File: src/rtl/ahb3lite_to_apb_bridge.sv
// AHB3-lite slave to APB4 master bridge.
// One APB SETUP/ACCESS per accepted AHB beat; PSLVERR becomes a two-cycle ERROR.
package ahb3lite_pkg;
   localparam logic [1:0] HTRANS_IDLE   = 2'b00;
   localparam logic [1:0] HTRANS_BUSY   = 2'b01;
   localparam logic [1:0] HTRANS_NONSEQ = 2'b10;
   localparam logic [1:0] HTRANS_SEQ    = 2'b11;

   localparam logic [2:0] HSIZE_BYTE  = 3'b000;
   localparam logic [2:0] HSIZE_HWORD = 3'b001;
   localparam logic [2:0] HSIZE_WORD  = 3'b010;

   localparam logic HRESP_OKAY  = 1'b0;
   localparam logic HRESP_ERROR = 1'b1;
endpackage

module ahb3lite_to_apb_bridge
   import ahb3lite_pkg::*;
#(
   parameter int HADDR_SIZE = 32,
   parameter int PADDR_SIZE = 16,
   parameter int DATA_SIZE  = 32
) (
   input  logic                  HCLK,
   input  logic                  HRESET,
   input  logic                  HSEL,
   input  logic [HADDR_SIZE-1:0] HADDR,
   input  logic [DATA_SIZE-1:0]  HWDATA,
   output logic [DATA_SIZE-1:0]  HRDATA,
   input  logic                  HWRITE,
   input  logic [2:0]            HSIZE,
   input  logic [2:0]            HBURST,
   input  logic [3:0]            HPROT,
   input  logic [1:0]            HTRANS,
   input  logic                  HMASTLOCK,
   input  logic                  HREADY,
   output logic                  HREADYOUT,
   output logic                  HRESP,
   output logic                  PSEL,
   output logic                  PENABLE,
   output logic [2:0]            PPROT,
   output logic                  PWRITE,
   output logic [3:0]            PSTRB,
   output logic [PADDR_SIZE-1:0] PADDR,
   output logic [DATA_SIZE-1:0]  PWDATA,
   input  logic [DATA_SIZE-1:0]  PRDATA,
   input  logic                  PREADY,
   input  logic                  PSLVERR
);

   typedef enum logic [2:0] {
      ST_IDLE,
      ST_LOAD,
      ST_SETUP,
      ST_ACCESS,
      ST_ERR1,
      ST_ERR2
   } state_t;

   state_t                state_q, state_d;
   logic [PADDR_SIZE-1:0] paddr_q, paddr_d;
   logic                  pwrite_q, pwrite_d;
   logic [3:0]            pstrb_q, pstrb_d;
   logic [2:0]            pprot_q, pprot_d;
   logic [DATA_SIZE-1:0]  pwdata_q, pwdata_d;
   logic [DATA_SIZE-1:0]  hrdata_q, hrdata_d;

   logic       req;
   logic       illegal;
   logic [3:0] strb;

   logic unused_ok;
   assign unused_ok = ^{HADDR[HADDR_SIZE-1:PADDR_SIZE],
                        HBURST, HMASTLOCK, HPROT[3:2]};

   assign req = HSEL & HREADY &
                (HTRANS != HTRANS_IDLE) &
                (HTRANS != HTRANS_BUSY);

   assign illegal = (HSIZE > HSIZE_WORD) |
                    ((HSIZE == HSIZE_HWORD) & HADDR[0]) |
                    ((HSIZE == HSIZE_WORD) & (HADDR[1:0] != 2'b00));

   always_comb begin
      strb = 4'hF;
      unique case (HSIZE)
         HSIZE_BYTE:  strb = 4'b0001 << HADDR[1:0];
         HSIZE_HWORD: strb = 4'b0011 << {HADDR[1], 1'b0};
         default:     strb = 4'hF;
      endcase
      if (!HWRITE) strb = 4'h0;
   end

   always_ff @(posedge HCLK) begin
      if (HRESET) begin
         state_q  <= ST_IDLE;
         paddr_q  <= '0;
         pwrite_q <= 1'b0;
         pstrb_q  <= 4'h0;
         pprot_q  <= 3'b000;
         pwdata_q <= '0;
         hrdata_q <= '0;
      end else begin
         state_q  <= state_d;
         paddr_q  <= paddr_d;
         pwrite_q <= pwrite_d;
         pstrb_q  <= pstrb_d;
         pprot_q  <= pprot_d;
         pwdata_q <= pwdata_d;
         hrdata_q <= hrdata_d;
      end
   end

   always_comb begin
      state_d   = state_q;
      paddr_d   = paddr_q;
      pwrite_d  = pwrite_q;
      pstrb_d   = pstrb_q;
      pprot_d   = pprot_q;
      pwdata_d  = pwdata_q;
      hrdata_d  = hrdata_q;
      HREADYOUT = 1'b1;
      HRESP     = HRESP_OKAY;
      PSEL      = 1'b0;
      PENABLE   = 1'b0;

      unique case (state_q)
         ST_IDLE, ST_ERR2: begin
            if (state_q == ST_ERR2) HRESP = HRESP_ERROR;
            state_d = ST_IDLE;
            if (req) begin
               paddr_d  = HADDR[PADDR_SIZE-1:0];
               pwrite_d = HWRITE;
               pstrb_d  = strb;
               pprot_d  = {~HPROT[0], 1'b1, HPROT[1]};
               state_d  = illegal ? ST_ERR1 : ST_LOAD;
            end
         end
         ST_LOAD: begin
            HREADYOUT = 1'b0;
            pwdata_d  = HWDATA;
            state_d   = ST_SETUP;
         end
         ST_SETUP: begin
            HREADYOUT = 1'b0;
            PSEL      = 1'b1;
            state_d   = ST_ACCESS;
         end
         ST_ACCESS: begin
            HREADYOUT = 1'b0;
            PSEL      = 1'b1;
            PENABLE   = 1'b1;
            if (PREADY) begin
               if (PSLVERR) begin
                  state_d = ST_ERR1;
               end else begin
                  state_d = ST_IDLE;
                  if (!pwrite_q) hrdata_d = PRDATA;
               end
            end
         end
         ST_ERR1: begin
            HREADYOUT = 1'b0;
            HRESP     = HRESP_ERROR;
            state_d   = ST_ERR2;
         end
         default: state_d = ST_IDLE;
      endcase
   end

   assign HRDATA = hrdata_q;
   assign PADDR  = paddr_q;
   assign PWRITE = pwrite_q;
   assign PSTRB  = pstrb_q;
   assign PPROT  = pprot_q;
   assign PWDATA = pwdata_q;

endmodule

File: config.mk
export PLATFORM = ihp-sg13g2
export DESIGN_NAME = ahb3lite_to_apb_bridge
export DESIGN_NICKNAME = d
export VERILOG_FILES = /design/src/rtl/ahb3lite_to_apb_bridge.sv
export SDC_FILE = /design/constraint.sdc
export NUM_CORES = 1
export LEC_CHECK = 0
export BUFFER_PORTS_ARGS = -buffer_cell sg13g2_buf_2
export CORE_ASPECT_RATIO = 1.5
export CORE_MARGIN = 17
export CORE_UTILIZATION = 45
export DETAILED_ROUTE_END_ITERATION = 10
export MAX_ROUTING_LAYER = Metal4
export PLACE_DENSITY = 0.77
export SETUP_SLACK_MARGIN = 0.5
export SYNTH_ARGS = -nofsm -noshare
export SYNTH_HDL_FRONTEND = slang
export SYNTH_SLANG_ARGS = --single-unit
export TNS_END_PERCENT = 5
File: constraint.sdc
create_clock -name HCLK -period 2 [get_ports HCLK]
set_clock_uncertainty 0.2 [all_clocks]
set_input_delay 0.2 -clock HCLK [delete_from_list [all_inputs] [get_ports HCLK]]
set_output_delay 0.2 -clock HCLK [all_outputs]
set_load 0.02 [all_outputs]
# Yosys cells after proc, flatten, opt, wreduce, memory -nomap -nowiden
# Cells that the tools add are included.
# totals
word_cells	50
output_inout_bits	92
in_bits	116
regBits	91
# op_classes
shift	2
order_cmp	1
bitwise	10
n_eq_ne	9
n_reduce_logical	9
muxes	12
# op_table
cell	n
$pmux W3 S5	1
$mux W3	4
$eq A3 B2 Y1 const B	3
$pmux W4 S2	1
$eq A3 B1 Y1 const B	2
$eq A3 B3 Y1 const B	2
$logic_not A3 Y1	2
$and A1 B1 Y1	5
$mux W1	4
$mux W4	1
$reduce_and A4 Y1	1
$reduce_bool A2 Y1	2
$reduce_or A2 Y1	2
$reduce_or A4 Y1	1
$shl A1 B2 Y4 const A	1
$shl A2 B2 Y4 const A	1
$gt A3 B2 Y1 const B	1
$not A1 Y1	3
$ne A2 B1 Y1 const B	1
$ne A2 B2 Y1 const B	1
$or A1 B1 Y1	2
$pmux W1 S2	1
$reduce_and A2 Y1	1

# Longest topological paths before layout
# logic_depth
ltp_word	7
ltp_mapped	7
depth_no_buf	4

# Least setup slack after synthesis
# OpenSTA, ideal clock, no wires.
# synth_path
path_kind	flip-flop to flip-flop
from	register state_q[1]
to	register hrdata_q[10], in the netlist HRDATA[10]
required_time_ns	1.674
period_less_slack_ns	1.224
path_slack_ns	0.776
arrival_time_ns	0.898
setup_ns	0.126
path_buffers	2
path_stages_with_launch	7
path_cell_list	dfrbpq_1 nor2b_2 and4_1 buf_4 buf_8 nand2_1 a21oi_1
# synth_via
elab_chain_len	2
# synth_lines
element	line_no	source
from (decl)	60	state_t state_q, state_d;
from (signal assigned)	104	state_q <= state_d;
$eq A3 B2 Y1	127	unique case (state_q)
$reduce_and A4 Y1 (no source line)	n/a	
to (signal assigned)	110	hrdata_q <= hrdata_d;
to (decl)	66	logic [DATA_SIZE-1:0] hrdata_q, hrdata_d;
# No other way between the ends.
# A chain may end at the register's enable or synchronous reset.

# Worst setup path after layout
# layout_path
from	register state_q[0]
to	register pwdata_q[1], in the netlist PWDATA[1]
# layout_via
elab_chain_len	1
# layout_lines
element	line_no	source
$eq A3 B1 Y1	127	
to (signal assigned)	109	pwdata_q <= pwdata_d;
to (decl)	65	logic [DATA_SIZE-1:0] pwdata_q, pwdata_d;
# No other way between the ends.

==> results_dict.tcl <==
set metrics [dict create \
    grt_pass1_wl_um 30300 \
    vias 4167 \
    whs_ns 0.0563 \
    grt_max_degree 17 \
    grt_pass1_vias 4131 \
    min_to "PSTRB[2]" \
    crit_family "simple AND/OR/NAND/NOR gates" \
    maxSlewHeadroom_pct 92.6 \
    hp-start "HSEL" \
    htreeDepth 4 \
    antenna_found_initial 0 \
    power_mw 4.71 \
    cp_slowest_stage_delay_ns 0.24 \
    worstSetupEndpointType "register" \
    syn_avg_cell_area_um2 17.4 \
    power_switching_mw 0.771 \
    layout_setup_ws_ns 0.550 \
    worstPathRequired_ns 1.97 \
    violations "fanout limit" \
    syn_inst 424 \
    hold_viol_final 0 \
    clock_sinks 91 \
    fin_area_um2 11800 \
    p_comb_share_pct 8.3 \
    worstSkewPairLatency_ns 0.29 \
    cts.clk_slew.worst_paths_ns 0.03 \
    worst-setup-path-type "reg -> reg" \
    dpl.hpwl_um 14200 \
    initial_core_util_pct 46.9 \
    die_y_um 191 \
    synth_seq_cells 91 \
    drt-total-wl_um 20300 \
    ys_seq_area_share_pct 60.4 \
    final_cell_count_no_fill 822 \
    seq_power_share_pct 54.2 \
    r2r_start "state_q[0]" \
    r2r-end "PWDATA[1]" \
    drv_cap 0 \
    cts-root-buf "buf_8" \
    dp.cells 707 \
    yosys-top-cells-area "dfrbpq_1 (60%), nand2_1 (17%), a21oi_1 (11%)" \
    critPathBufInv 2 \
    path_max_fanout 8 \
    startpoint_type "register" \
    reg2reg_slack_ns 0.55 \
    cellPowerDensity_nw_per_um2 400 \
    drtIter0Drc 252 \
    die_area_um2 26400 \
    p_leak_nw 346 \
    outcome "complete, but fails checks" \
    diodes 0 \
    cp.arrival_ns 1.42 \
    slowest_stage "dfrbpq_1" \
    ant_nets 0 \
    synth_top_area_cell "dfrbpq_1" \
    cp-startpoint "state_q[0]" \
    area_growth_pct 59.6 \
    worst_slew_pin_slew_ns 0.185 \
    rows 40 \
    timing.final.crit_share_pct 72.5 \
    core_region_area_um2 15700 \
    syn-cell-area_um2 7380 \
    finalCriticalPeriod_ns 1.45 \
    fp.dieW_um 139 \
    whs_path_depth 4 \
    cp_common_cell "buf_1" \
    cts_tree "built" \
    drc 0 \
    grt.overflow.total 0 \
    maxSlewViolCount 0 \
    placed_cell_area_um2 9530 \
    clkPwrFrac_pct 37.5 \
    via_per_inst 5.07 \
    taps 0 \
    path_cells "nor2b_1 -> nand2b_1 -> buf_1 -> buf_1 -> nand2_1 -> a21oi_1" \
    numPortBuffers 184 \
    grt.total_usage_pct 14.5 \
    sw_frac_of_total_pct 16.4 \
    p_int_mw 3.94 \
    worst_ir_drop_vdd_mv 6.02 \
    ys_warn_count 1 \
    hold_path_class "in -> reg" \
    synth.top_cell.area_share_pct 60.4 \
    synthDistinctLibCells 27 \
    io_pins 208 \
    rsz0062_at_grt "yes" \
    dp_slack_ns 0.510 \
    tns_ns 0 \
    dr.pass1.iters 4 \
    fmax_mhz 690 \
    fin_nets 935 \
    rr_worst_depth 6 \
    routedWlPerCell_um 24.7 \
    drv_fanout 1 \
    drive_above_1_share_pct 25.3 \
    cts_buffer_depth 2 \
    place.gp.congestion 0.708 \
    fin_util_pct 74.8 \
    cts_made_buffers 17 \
    setup_violations 0 \
]
## area by class of cell
| class | count | area (um^2) |
|---|---|---|
| Sequential cell | 91 | 4460 |
| Timing Repair Buffer | 318 | 3440 |
| Inverter | 2 | 10.9 |
| Tie cell | 91 | 660 |
| Clock buffer | 17 | 749 |
| Fill cell | 680 | 3970 |
| Multi-Input combinational cell | 298 | 2430 |
| Clock inverter | 5 | 27.2 |
## worst max path at each step
stage                 end  slack [ns]  cells past startpoint
2_1_floorplan  HRDATA[10]        0.78                      6
3_5_place_dp    HRDATA[6]        0.51                      7
6_report        PWDATA[1]        0.55                      6
4_1_cts         HRDATA[3]        0.51                      7
3_3_place_gp    HRDATA[3]        0.55                      7
5_1_grt         PWDATA[1]        0.43                      6
## worst min-delay path, cell delays in order
cell	delay (ns)
buf_2	0.06
and4_1	0.14
nand2_1	0.05
a21oi_1	0.06
## what timing repair did
action,4_1_cts,5_1_grt
resized for setup,0,2
hold buffers,87,0
hold endpoints to repair,88,0
setup buffers,0,6
setup endpoints to repair,0,46
## synth_stat cells
cell,instances
and4_1,2
xnor2_1,1
a221oi_1,1
nor2_1,6
buf_4,3
nand2_1,172
nand2b_1,1
inv_1,2
xor2_1,1
and3_1,1
nand3_1,2
dfrbpq_1,91
a21oi_1,89
nor2b_2,2
nor2b_1,4
nand4_1,2
buf_8,8
and2_1,2
a22oi_1,2
nor4_1,1
o21ai_1,6
tiehi,1
buf_1,13
or3_1,1
nor3_1,2
buf_16,2
buf_2,6
## flip-flops by register name (all words and copies together) (netlist names)
name     cells
PADDR       16
PPROT        3
state_q      3
PSTRB        4
HRDATA      32
PWDATA      32
PWRITE       1
## placed cells by master (no fill, tap or decap)
cell	instances
nand2b_1	1
nor2b_1	4
or3_1	1
xor2_1	1
nand3_1	2
inv_1	7
tiehi	91
dfrbpq_1	90
buf_1	43
a21oi_1	89
nor2_1	6
dlygate4sd3_1	87
and2_1	2
nand4_1	2
dfrbpq_2	1
and4_1	2
buf_2	188
xnor2_1	1
a221oi_1	1
buf_8	1
a22oi_1	2
nor4_1	1
nor2b_2	2
and3_1	1
nand2_1	172
nor3_1	2
buf_16	16
o21ai_1	6
## power groups by stage
stage	sequential [mW]	combinational, mW	clock (mW)
finish	2.55	0.393	1.77
global route	2.56	0.423	1.85
CTS	2.55	0.377	1.78
detailed placement	2.57	0.271	0
global placement	2.57	0.264	0
floorplan	2.60	0.132	0
## layer usage
layer	vias to the layer above	wire length (um)	track usage, %
Metal5	-	0	-
Metal4	0	855	0.300
Metal3	142	7150	12.7
Metal2	1858	12300	31.2
Metal1	2167	-	-
## cell families (layout without fill, tap and decap cells)
kind of cell,after synthesis,after routing,share of synthesized area [%]
buf+inv,34,342,6.54
compound gates,98,98,12.2
other cells,1,91,0.0984
simple gates,198,198,20.4
xor+xnor,2,2,0.393
flops,91,91,60.4
No activity file was read; power rests on OpenSTA's default activity.
